==> src/rtl/ysyx_040729_trap_pkg.sv <==
// Shared definitions for the machine-mode trap controller: cause codes,
// FSM encoding, mtvec modes and a priority helper.
package ysyx_040729_trap_pkg;

   typedef enum logic [1:0] {
      ST_IDLE  = 2'd0,
      ST_FLUSH = 2'd1,
      ST_CSRW  = 2'd2,
      ST_REDIR = 2'd3
   } trap_state_e;

   localparam logic [3:0] CAUSE_ILLEGAL = 4'd2;
   localparam logic [3:0] CAUSE_BREAK   = 4'd3;
   localparam logic [3:0] CAUSE_ECALL_M = 4'd11;
   localparam logic [3:0] CAUSE_MSI     = 4'd3;
   localparam logic [3:0] CAUSE_MTI     = 4'd7;
   localparam logic [3:0] CAUSE_MEI     = 4'd11;

   localparam logic [1:0] MTVEC_DIRECT   = 2'd0;
   localparam logic [1:0] MTVEC_VECTORED = 2'd1;

   // Index of the lowest set bit (bit 0 wins); 0 when nothing is set.
   function automatic logic [3:0] lowest_set(input logic [15:0] v);
      logic [3:0] idx;
      idx = 4'd0;
      for (int i = 15; i >= 0; i--)
         if (v[i]) idx = 4'(i);
      return idx;
   endfunction

endpackage

==> src/rtl/ysyx_040729_irq_sync.sv <==
// Multi-flop synchroniser for asynchronous level interrupt lines.
module ysyx_040729_irq_sync #(
   parameter int WIDTH  = 4,
   parameter int STAGES = 2
) (
   input  logic             clk,
   input  logic             rst,
   input  logic [WIDTH-1:0] d,
   output logic [WIDTH-1:0] q
);

   logic [STAGES-1:0][WIDTH-1:0] ff;

   always_ff @(posedge clk or posedge rst) begin
      if (rst) begin
         ff <= '0;
      end else begin
         ff[0] <= d;
         for (int i = 1; i < STAGES; i++)
            ff[i] <= ff[i-1];
      end
   end

   assign q = ff[STAGES-1];

endmodule

==> src/rtl/ysyx_040729_trap_ctrl.sv <==
// Machine-mode trap controller: prioritises interrupts against synchronous
// exceptions at commit and sequences flush -> CSR write -> fetch redirect.
module ysyx_040729_trap_ctrl
   import ysyx_040729_trap_pkg::*;
#(
   parameter int DATA_WIDTH  = 64,
   parameter int NUM_EXT     = 4,
   parameter int SYNC_STAGES = 2
) (
   input  logic                  clk,
   input  logic                  rst,
   input  logic [NUM_EXT-1:0]    ext_irq,
   input  logic                  tmr_irq,
   input  logic                  sw_irq,
   input  logic                  mstatus_mie,
   input  logic [2:0]            mie_bits,
   input  logic                  commit_valid,
   input  logic [DATA_WIDTH-1:0] commit_pc,
   input  logic                  ecall,
   input  logic                  ebreak,
   input  logic                  illegal,
   input  logic [31:0]           illegal_inst,
   input  logic                  mret,
   input  logic [DATA_WIDTH-1:0] mtvec,
   input  logic [DATA_WIDTH-1:0] mepc_in,
   output logic                  busy,
   output logic                  flush_req,
   input  logic                  flush_ack,
   output logic                  csr_we,
   output logic                  csr_is_mret,
   output logic [DATA_WIDTH-1:0] trap_mcause,
   output logic [DATA_WIDTH-1:0] trap_mepc,
   output logic [DATA_WIDTH-1:0] trap_mtval,
   output logic [3:0]            ext_id,
   output logic                  redirect_valid,
   output logic [DATA_WIDTH-1:0] redirect_pc,
   input  logic                  redirect_ready,
   output logic [2:0]            mip
);

   localparam logic [DATA_WIDTH-1:0] ALIGN_MASK = ~DATA_WIDTH'(3);

   trap_state_e           state_q, state_d;
   logic [DATA_WIDTH-1:0] cause_q, cause_d;
   logic [DATA_WIDTH-1:0] epc_q, epc_d;
   logic [DATA_WIDTH-1:0] tval_q, tval_d;
   logic [DATA_WIDTH-1:0] tgt_q, tgt_d;
   logic [3:0]            ext_id_q, ext_id_d;
   logic                  mret_q, mret_d;

   logic [NUM_EXT-1:0]    ext_sync;
   logic [2:0]            irq_en;
   logic [3:0]            code;
   logic [DATA_WIDTH-1:0] tvec_base;

   ysyx_040729_irq_sync #(
      .WIDTH (NUM_EXT),
      .STAGES(SYNC_STAGES)
   ) u_irq_sync (
      .clk(clk),
      .rst(rst),
      .d  (ext_irq),
      .q  (ext_sync)
   );

   // tmr/sw are already synchronous, so only MEIP carries the sync latency.
   assign mip       = {|ext_sync, tmr_irq, sw_irq};
   assign irq_en    = mip & mie_bits & {3{mstatus_mie}};
   assign tvec_base = mtvec & ALIGN_MASK;

   always_comb begin
      state_d  = state_q;
      cause_d  = cause_q;
      epc_d    = epc_q;
      tval_d   = tval_q;
      tgt_d    = tgt_q;
      ext_id_d = ext_id_q;
      mret_d   = mret_q;
      code     = CAUSE_MTI;
      if (irq_en[2])      code = CAUSE_MEI;
      else if (irq_en[0]) code = CAUSE_MSI;

      case (state_q)
         ST_IDLE: begin
            if (commit_valid) begin
               if (|irq_en) begin
                  state_d  = ST_FLUSH;
                  mret_d   = 1'b0;
                  cause_d  = {1'b1, {(DATA_WIDTH-5){1'b0}}, code};
                  epc_d    = commit_pc;
                  tval_d   = '0;
                  ext_id_d = irq_en[2] ? lowest_set(16'(ext_sync)) : 4'd0;
                  // Modes 2/3 fall back to direct.
                  tgt_d    = (mtvec[1:0] == MTVEC_VECTORED)
                           ? tvec_base + (DATA_WIDTH'(code) << 2) : tvec_base;
               end else if (illegal || ebreak || ecall) begin
                  state_d  = ST_FLUSH;
                  mret_d   = 1'b0;
                  epc_d    = commit_pc;
                  ext_id_d = 4'd0;
                  tgt_d    = tvec_base;
                  if (illegal) begin
                     cause_d = DATA_WIDTH'(CAUSE_ILLEGAL);
                     tval_d  = DATA_WIDTH'(illegal_inst);
                  end else if (ebreak) begin
                     cause_d = DATA_WIDTH'(CAUSE_BREAK);
                     tval_d  = commit_pc;
                  end else begin
                     cause_d = DATA_WIDTH'(CAUSE_ECALL_M);
                     tval_d  = '0;
                  end
               end else if (mret) begin
                  state_d  = ST_FLUSH;
                  mret_d   = 1'b1;
                  ext_id_d = 4'd0;
                  tgt_d    = mepc_in & ALIGN_MASK;
               end
            end
         end
         ST_FLUSH: if (flush_ack)      state_d = ST_CSRW;
         ST_CSRW:                      state_d = ST_REDIR;
         ST_REDIR: if (redirect_ready) state_d = ST_IDLE;
         default:                      state_d = ST_IDLE;
      endcase
   end

   always_ff @(posedge clk or posedge rst) begin
      if (rst) begin
         state_q  <= ST_IDLE;
         cause_q  <= '0;
         epc_q    <= '0;
         tval_q   <= '0;
         tgt_q    <= '0;
         ext_id_q <= '0;
         mret_q   <= 1'b0;
      end else begin
         state_q  <= state_d;
         cause_q  <= cause_d;
         epc_q    <= epc_d;
         tval_q   <= tval_d;
         tgt_q    <= tgt_d;
         ext_id_q <= ext_id_d;
         mret_q   <= mret_d;
      end
   end

   assign busy           = (state_q != ST_IDLE);
   assign flush_req      = (state_q == ST_FLUSH);
   assign csr_we         = (state_q == ST_CSRW);
   assign redirect_valid = (state_q == ST_REDIR);
   assign csr_is_mret    = mret_q;
   assign trap_mcause    = cause_q;
   assign trap_mepc      = epc_q;
   assign trap_mtval     = tval_q;
   assign ext_id         = ext_id_q;
   assign redirect_pc    = tgt_q;

endmodule

==> config.mk <==
export PLATFORM = asap7
export DESIGN_NAME = ysyx_040729_trap_ctrl
export DESIGN_NICKNAME = d
export VERILOG_FILES = /design/src/rtl/ysyx_040729_trap_pkg.sv /design/src/rtl/ysyx_040729_irq_sync.sv /design/src/rtl/ysyx_040729_trap_ctrl.sv
export SDC_FILE = /design/constraint.sdc
export NUM_CORES = 1
export LEC_CHECK = 0
export ABC_AREA = 1
export ABC_CLOCK_PERIOD_IN_PS = 2420
export BUFFER_PORTS_ARGS = -buffer_cell BUFx4_ASAP7_75t_R
export CAP_MARGIN = 20
export CELL_PAD_IN_SITES_DETAIL_PLACEMENT = 1
export CELL_PAD_IN_SITES_GLOBAL_PLACEMENT = 1
export CORE_MARGIN = 1.2
export CORE_UTILIZATION = 44
export CORNER = WC
export CTS_BUF_LIST = BUFx4_ASAP7_75t_R BUFx8_ASAP7_75t_R
export DETAILED_ROUTE_END_ITERATION = 8
export PLACE_DENSITY_LB_ADDON = 0.1
export SYNTH_ARGS = -nofsm -noshare
export SYNTH_HDL_FRONTEND = slang
export SYNTH_SLANG_ARGS = --single-unit
==> constraint.sdc <==
# times in ps, capacitances in fF
create_clock -name clk -period 2420 [get_ports clk]
set_input_delay 605 -clock clk [delete_from_list [all_inputs] [get_ports clk]]
set_output_delay 605 -clock clk [all_outputs]
set_load 3 [all_outputs]
==> results of run 1 <==
==> state kept, by name, indices dropped and copies added (netlist names) <==
register	cells
state_q	2
u_irq_sync.q	4
redirect_pc	62
csr_is_mret	1
ext_id	2
trap_mepc	64
trap_mtval	64
u_irq_sync.ff	4
trap_mcause	5
==> cells in the final DEF (no fill, tap or decap), drive strengths merged, types with 26 or more instances in the layout <==
cell type | netlist | layout
INV | 302 | 308
OA211 | 26 | 26
OAI21 | 50 | 50
AND3 | 40 | 40
AND2 | 142 | 142
AO32 | 65 | 65
OA21 | 37 | 37
BUF | 182 | 500
DFFASRHQN | 208 | 208
NOR2 | 87 | 87
AO21 | 167 | 167
TIELO | 1 | 63
TIEHI | 1 | 208
NAND2 | 91 | 91
AOI21 | 41 | 41
==> metal layers <==
layer / vias to the layer above / wire length, µm / global-route usage
M7: - / 0 / 0
M1: 5891 / - / -
M6: 0 / 0 / 0
M5: 0 / 366 / 0.0427
M4: 347 / 837 / 0.0667
M3: 1152 / 3020 / 0.276
M2: 8841 / 1980 / 0.260
==> cells by family after synthesis <==
logic type | Yosys count
buf+inv | 484
fa+ha+maj | 1
compound gates | 420
simple gates | 442
flops | 208
other cells | 2
xor+xnor | 16
==> power breakdown <==
group / internal, mW / switching, mW / total [mW]
Clock: 0.0423 / 0.0296 / 0.0720
Sequential: 0.123 / 0.0133 / 0.137
Combinational: 0.107 / 0.113 / 0.222
==> stage by stage <==
| step | setup slack [ps] | util | hold WS [ps] | instance area (µm²) |
|---|---|---|---|---|
| CTS | 1129 | 0.576 | 64.1 | 252 |
| global route | 1128 | 0.576 | 67.2 | 252 |
| detailed placement | 1089 | 0.560 | 68.3 | 244 |
| global placement | 1085 | 0.560 | 67.8 | 244 |
| floorplan | 810 | - | 67.2 | 207 |
| finish | 1129 | 0.576 | 63.3 | 252 |
==> synth_stat cells (all sizes together), types with 23 or more instances <==
cell type and n:
NAND2 91, OAI21 50, AOI21 41, BUF 182, AND4 23, OA211 26
AND2 142, AND3 40, NOR2 87, OA21 37, INV 302, AO21 167
DFFASRHQN 208, AO32 65
==> worst max-delay path by stage <==
| stage | slack, ps | endpoint | from | cells past startpoint |
|---|---|---|---|---|
| final | 1129 | mip[0] | sw_irq | 2 |
| after global routing | 1128 | mip[0] | sw_irq | 2 |
| after CTS | 1129 | mip[0] | sw_irq | 2 |
| after detailed placement | 1089 | trap_mtval[54] | illegal | 8 |
| after global placement | 1085 | trap_mtval[51] | illegal | 8 |
| after floorplan | 810 | csr_is_mret | rst | 1 |
==> area by class of cell <==
cell class,count,area share
well taps,154,0.0178
multi-input cells,879,0.355
tie cells,271,0.0471
inverters,302,0.0535
flip-flops and latches,208,0.313
repair buffers,457,0.185
clock buffers,43,0.0270
clock inverters,6,0.00156
==> impl_metrics.json, run 1 <==
{
  "io_pins": 511,
  "arrival_ps": 686,
  "dr.pass1.iters": 6,
  "area_growth_syn_to_layout_pct": 29.0,
  "grt_overflow_total": 0,
  "gp_congestion": 0.564,
  "synth_area_leaders": "DFFASRHQNx1 (40%), AO21x1 (7.5%), INVx1 (6.7%), AND2x2 (6.4%), BUFx2 (6.4%)",
  "period_needed_ps": 1291,
  "initial_core_util": 0.447,
  "fin_crit_sh": 0.534,
  "slew_violations": 0,
  "cap_violations": 0,
  "htreeDepth": 1,
  "required_ps": 1815,
  "endpoint_kind": "output pin",
  "yosysSeqAreaShare": 0.404,
  "outcome": "complete, no violations",
  "path_max_fanout": 2,
  "min_delay_path_depth": 1,
  "clock_latency_ps": 149,
  "clkSinkCount": 208,
  "first_iter_violations": 303,
  "numCtsBuffers": 28,
  "cts_resized": 0,
  "ys_async_sr_fraction": 1.00,
  "layout.area.seq_um2": 78.8,
  "synth_top_cell_by_area": "DFFASRHQNx1",
  "cp_num_buf_inv": 2,
  "cts_hold_buffers": 0,
  "power.total_uw": 431,
  "synthAdderAreaFrac": 0.00105,
  "wirelength_mm": 6.20,
  "hold_violations": 0,
  "fin_cells": 2320,
  "die_w_um": 23.5,
  "rr_startpoint": "u_irq_sync.q[1]",
  "ff2ff_setup_slack_ps": 1615,
  "cpPeakStageDelay_ps": 45,
  "holdPathEnd": "u_irq_sync.q[2]",
  "drc_errors": 0,
  "netlist_area_um2": 195,
  "setup_tns_ps": 0,
  "core_area_um2": 437,
  "viasPerCell": 7.00,
  "worst_pin_slew_ps": 292,
  "die_h_um": 23.5,
  "grt_usage": 0.132,
  "yosysTopAreaCellShare": 0.404,
  "criticalPathCategory": "input pin to output pin",
  "clk_pin_slew_ps": 22,
  "yosys_warnings": 1,
  "final_layout_size_suffix_gt1_frac": 0.344,
  "die_area_um2": 550,
  "fill_cells": 3383,
  "holdCritStartpoint": "u_irq_sync.ff[2]",
  "crit_chain": "BUFx4 -> BUFx4",
  "cp_slowest_cell": "BUFx4",
  "rsz0062_at_grt": "no",
  "max_freq_mhz": 774,
  "synth-xor-area-share": 0.0132,
  "cts_tree": "built",
  "r2r_end": "trap_mtval[22]",
  "ys_seq_elements": 208,
  "slew_headroom": 0.0862,
  "grt_pass1_vias": 15643,
  "synth_simple_gate_area_frac": 0.214,
  "synth_compound_area_frac": 0.229,
  "wire_per_inst_um": 2.67,
  "rr_worst_depth": 9,
  "cpMostUsedCell": "BUFx4",
  "finClkSkew_ps": 11.2,
  "final-setup-viol-count": 0,
  "synth_cell_types": 39,
  "layout.nets": 2391,
  "crit_family": "buffers and inverters",
  "postCtsSetupRepairBufs": 0,
  "ant_nets": 0,
  "diodes": 0,
  "clockRootBuffer": "BUFx4",
  "port_buffers": 445,
  "dp_cells": 2271,
  "synth_comb_area_leader": "compound AO/OA/AOI/OAI gates",
  "power.leakage_nw": 2700,
  "power_density_nw_per_um2": 1710,
  "multiInputGateArea_um2": 89.2,
  "dp.final_hpwl_mm": 4.73,
  "grt_pass1_wl_mm": 9.23,
  "synth_ff_type": "DFFASRHQNx1",
  "start_kind": "input pin",
  "cts_buffer_depth": 3,
  "min_path_type": "register to register",
  "grt_max_degree": 86,
  "avgSynthCellArea_um2": 0.124,
  "synth_cells": 1573,
  "num_rows": 77,
  "vias": 16231,
  "peakVddDrop_uv": 894
}
Power figures use the tool's default switching activity.
==> run 2: changes to the inputs <==
- ABC_CLOCK_PERIOD_IN_PS: 2420 -> 1160
- CORE_UTILIZATION: 44 -> 37
- clock period: 2420 -> 1160 ps (I/O delays scaled with it)
==> impl_metrics.json, run 2 (synthesis gave the netlist of run 1 again) <==
{
  "final_layout_size_suffix_gt1_frac": 0.345,
  "io_pins": 511,
  "cpMostUsedCell": "NOR2x1",
  "cts_buffer_depth": 3,
  "cts_hold_buffers": 0,
  "hold_violations": 0,
  "fin_cells": 2338,
  "dp.final_hpwl_mm": 4.90,
  "wire_per_inst_um": 2.75,
  "worst_pin_slew_ps": 309,
  "peakVddDrop_uv": 977,
  "final_cell_mix": "BUFx4 (452), INVx1 (295), DFFASRHQNx1 (208), TIEHIx1 (208), AO21x1 (166)",
  "endpoint_kind": "register",
  "wirelength_mm": 6.44,
  "max_freq_mhz": 1130,
  "power.leakage_nw": 2720,
  "power_density_nw_per_um2": 3570,
  "port_buffers": 445,
  "final_common_cell": "BUFx4",
  "drc_errors": 0,
  "grt_overflow_total": 0,
  "grt_pass1_wl_mm": 9.43,
  "dr.pass1.iters": 4,
  "die_h_um": 25.4,
  "ant_nets": 0,
  "initial_core_util": 0.376,
  "finClkSkew_ps": 8.55,
  "clock_latency_ps": 121,
  "cp_slowest_cell": "BUFx2",
  "cap_violations": 0,
  "clk_pin_slew_ps": 22,
  "crit_chain": "BUFx4 -> AND2x2 -> OAI21x1 -> NAND2x2 -> NOR2x1 -> BUFx2 -> BUFx5 -> OA211x2 -> NOR2x1 -> AOI22x1",
  "required_ps": 1239,
  "final-setup-viol-count": 0,
  "path_max_fanout": 74,
  "setup_tns_ps": 0,
  "grt_max_degree": 98,
  "cts_resized": 0,
  "min_path_type": "register to register",
  "dp_cells": 2289,
  "gp_congestion": 0.576,
  "viasPerCell": 6.93,
  "core_area_um2": 519,
  "cts_tree": "built",
  "ff2ff_setup_slack_ps": 360,
  "die_area_um2": 643,
  "criticalPathCategory": "input pin to register",
  "postCtsSetupRepairBufs": 0,
  "num_rows": 84,
  "period_needed_ps": 882,
  "diodes": 0,
  "rsz0062_at_grt": "no",
  "outcome": "complete, no violations",
  "fin_crit_sh": 0.760,
  "power.total_uw": 903,
  "layout.nets": 2395,
  "numCtsBuffers": 28,
  "vias": 16193,
  "die_w_um": 25.4,
  "slew_violations": 0,
  "clockRootBuffer": "BUFx8",
  "cpPeakStageDelay_ps": 116,
  "area_growth_syn_to_layout_pct": 29.6,
  "grt_usage": 0.118,
  "clkSinkCount": 208,
  "start_kind": "input pin",
  "first_iter_violations": 362,
  "htreeDepth": 1,
  "grt_pass1_vias": 15329,
  "slew_headroom": 0.0333,
  "arrival_ps": 961
}
==> run 2: cell count changes in the layout (fill, tap and decap cells not counted), sizes merged <==
| cell | before | now |
|---|---|---|
| BUF | 500 | 504 |
==> run 2: area by class of cell <==
| class | instances | area [µm²] |
|---|---|---|
| fillers | 3716 | 267 |
| multi-input cells | 879 | 89.2 |
| flip-flops and latches | 208 | 78.8 |
| repair buffers | 461 | 47.0 |
| inverters | 302 | 13.5 |
| tie cells | 271 | 11.9 |
| clock buffers | 43 | 7.01 |
| well taps | 168 | 4.90 |
| clock inverters | 6 | 0.394 |
==> run 2: through the flow <==
step / hold WS [ps] / util / area (µm²) / setup WS (ps)
after floorplan: 67.2 / - / 207 / 381
after global placement: 68.5 / 0.473 / 245 / 202
after detailed placement: 68.9 / 0.473 / 245 / 204
after CTS: 65.9 / 0.487 / 253 / 327
after global routing: 70.2 / 0.487 / 253 / 271
final: 64.6 / 0.487 / 253 / 278
==> run 2: worst paths after layout <==
path / startpoint / to / cells after the start
setup / recovery: mstatus_mie / redirect_pc[51] / 10
hold / removal: u_irq_sync.ff[0] / u_irq_sync.q[0] / 1
setup reg to reg: u_irq_sync.q[1] / redirect_pc[51] / 9
hold reg to reg: u_irq_sync.ff[0] / u_irq_sync.q[0] / 1
max in group asynchronous: rst / trap_mepc[36] / 3
min in group asynchronous: rst / trap_mepc[41] / 2
==> run 2: where the power goes <==
group / switching [mW] / leakage [nW] / internal, mW
combinational: 0.238 / 2120 / 0.223
clock: 0.0632 / 136 / 0.0912
sequential: 0.0273 / 467 / 0.257
==> run 2: worst max-delay path, delay by kind of cell <==
kind            cells  cell delay [ps]
simple gates        4              172
buf+inv             3              269
compound gates      3              149
==> run 2: routing by layer <==
metal	vias up	share of wire	global-route usage	wire, µm
M6	0	0	0	0
M1	5899	-	-	-
M5	10	0.054	0.0349	350
M7	-	0	0	0
M3	1034	0.46	0.232	2960
M2	8913	0.36	0.254	2350
M4	337	0.12	0.0552	782
==> run 3: changes to the inputs <==
- ABC_CLOCK_PERIOD_IN_PS: 1160 -> 710
- clock period: 1160 -> 710 ps (I/O delays scaled with it)
==> impl_metrics.json, run 3 (synthesis gave the netlist of run 1 again) <==
{
  "rr_startpoint": "u_irq_sync.q[1]",
  "final-setup-viol-count": 0,
  "ant_nets": 0,
  "port_buffers": 445,
  "worst_pin_slew_ps": 229,
  "r2r_end": "redirect_pc[14]",
  "numCtsBuffers": 28,
  "finClkSkew_ps": 8.74,
  "power.total_mw": 1.48,
  "die_h_um": 25.4,
  "slew_headroom": 0.284,
  "cap_violations": 0,
  "clkSinkCount": 208,
  "grt_pass1_vias": 15376,
  "area_growth_syn_to_layout_pct": 31.4,
  "endpoint_kind": "register",
  "clock_latency_ps": 123,
  "setup_tns_ps": 0,
  "whs_ps": 66.8,
  "arrival_ps": 708,
  "required_ps": 799,
  "vias": 16370,
  "initial_core_util": 0.376,
  "dp.final_hpwl_mm": 5.11,
  "power.leakage_nw": 2820,
  "outcome": "complete, no violations",
  "postCtsSetupRepairBufs": 0,
  "min_delay_path_depth": 1,
  "fin_crit_sh": 0.872,
  "cts_buffer_depth": 3,
  "holdPathEnd": "u_irq_sync.ff[2]",
  "die_w_um": 25.4,
  "power_density_nw_per_um2": 5760,
  "final_cell_mix": "BUFx4 (452), INVx1 (295), DFFASRHQNx1 (208), TIEHIx1 (208), AO21x1 (166)",
  "gp_congestion": 0.593,
  "die_area_um2": 643,
  "rsz0062_at_grt": "no",
  "htreeDepth": 1,
  "io_pins": 511,
  "grt_pass1_wl_mm": 9.44,
  "peakVddDrop_uv": 1430,
  "start_kind": "register",
  "first_iter_violations": 281,
  "cts_hold_buffers": 0,
  "diodes": 0,
  "clk_pin_slew_ps": 21,
  "layout.nets": 2432,
  "ff2ff_setup_slack_ps": 91,
  "holdCritStartpoint": "ext_irq[2]",
  "clockRootBuffer": "BUFx8",
  "core_area_um2": 519,
  "dr.pass1.iters": 4,
  "min_path_type": "input pin to register",
  "cts_resized": 0,
  "slew_violations": 0,
  "criticalPathCategory": "register to register",
  "fin_cells": 2375,
  "hold_violations": 0,
  "drc_errors": 0,
  "rr_worst_depth": 12,
  "period_needed_ps": 619,
  "grt_max_degree": 66,
  "wirelength_mm": 6.50,
  "final_layout_size_suffix_gt1_frac": 0.356,
  "grt_usage": 0.118,
  "max_freq_mhz": 1610,
  "fill_cells": 3692,
  "path_max_fanout": 8,
  "cts_tree": "built",
  "num_rows": 84,
  "dp_cells": 2326,
  "viasPerCell": 6.89,
  "grt_overflow_total": 0,
  "wire_per_inst_um": 2.74,
  "final_common_cell": "BUFx4"
}
-- run 3: layer usage --
metal | track usage | up-vias | share of wire | wire length [µm]
M6 | 0 | 0 | 0 | 0
M2 | 0.255 | 8952 | 0.36 | 2320
M7 | 0 | - | 0 | 0
M3 | 0.232 | 1091 | 0.46 | 2980
M1 | - | 5974 | - | -
M4 | 0.0562 | 347 | 0.13 | 836
M5 | 0.0365 | 6 | 0.055 | 356
-- run 3: critical path, stage by stage, from the launching register on --
cell and delay (ps):
DFFASRHQNx1 102, NAND2x1 27, OAI21x1 72, AOI21x1 41, INVx1 35, NAND2x1 21
OAI22x1 29, AND3x1 86, BUFx2 58, NAND2x1 21, XOR2x2 53, AOI21x1 15
OAI21x1 21
-- run 3: through the flow --
step | utilization | worst slack (ps) | cell area, µm²
after global placement | 0.480 | 3.60 | 249
after detailed placement | 0.480 | 1.42 | 249
after floorplan | - | 43.7 | 207
after CTS | 0.494 | 94.9 | 256
final | 0.494 | 90.7 | 256
after global routing | 0.494 | 71.2 | 256
-- run 3: area by class of cell --
cell class / count / area (µm²) / area share
clock buffer: 42 / 6.84 / 0.0267
clock inverter: 7 / 0.437 / 0.00171
inverter: 302 / 13.5 / 0.0526
multi-input combinational: 879 / 89.2 / 0.348
sequential: 208 / 78.8 / 0.307
tap: 168 / 4.90 / 0.0191
tie: 271 / 11.9 / 0.0462
timing repair buffer: 498 / 50.8 / 0.198
-- run 3: report_power, final --
group	leakage, nW	switching (mW)	total, mW	internal (mW)
registers	467	0.0448	0.465	0.420
logic	2220	0.391	0.762	0.369
clock network	133	0.104	0.249	0.145
-- run 3: how the worst max path moves through the flow --
stage / from / end / slack, ps
after detailed placement: mstatus_mie / redirect_pc[14] / 1
after floorplan: rst / csr_is_mret / 44
after global routing: u_irq_sync.q[1] / redirect_pc[44] / 71
after global placement: mstatus_mie / redirect_pc[14] / 4
after CTS: u_irq_sync.q[1] / redirect_pc[14] / 95
final: u_irq_sync.q[1] / redirect_pc[14] / 91
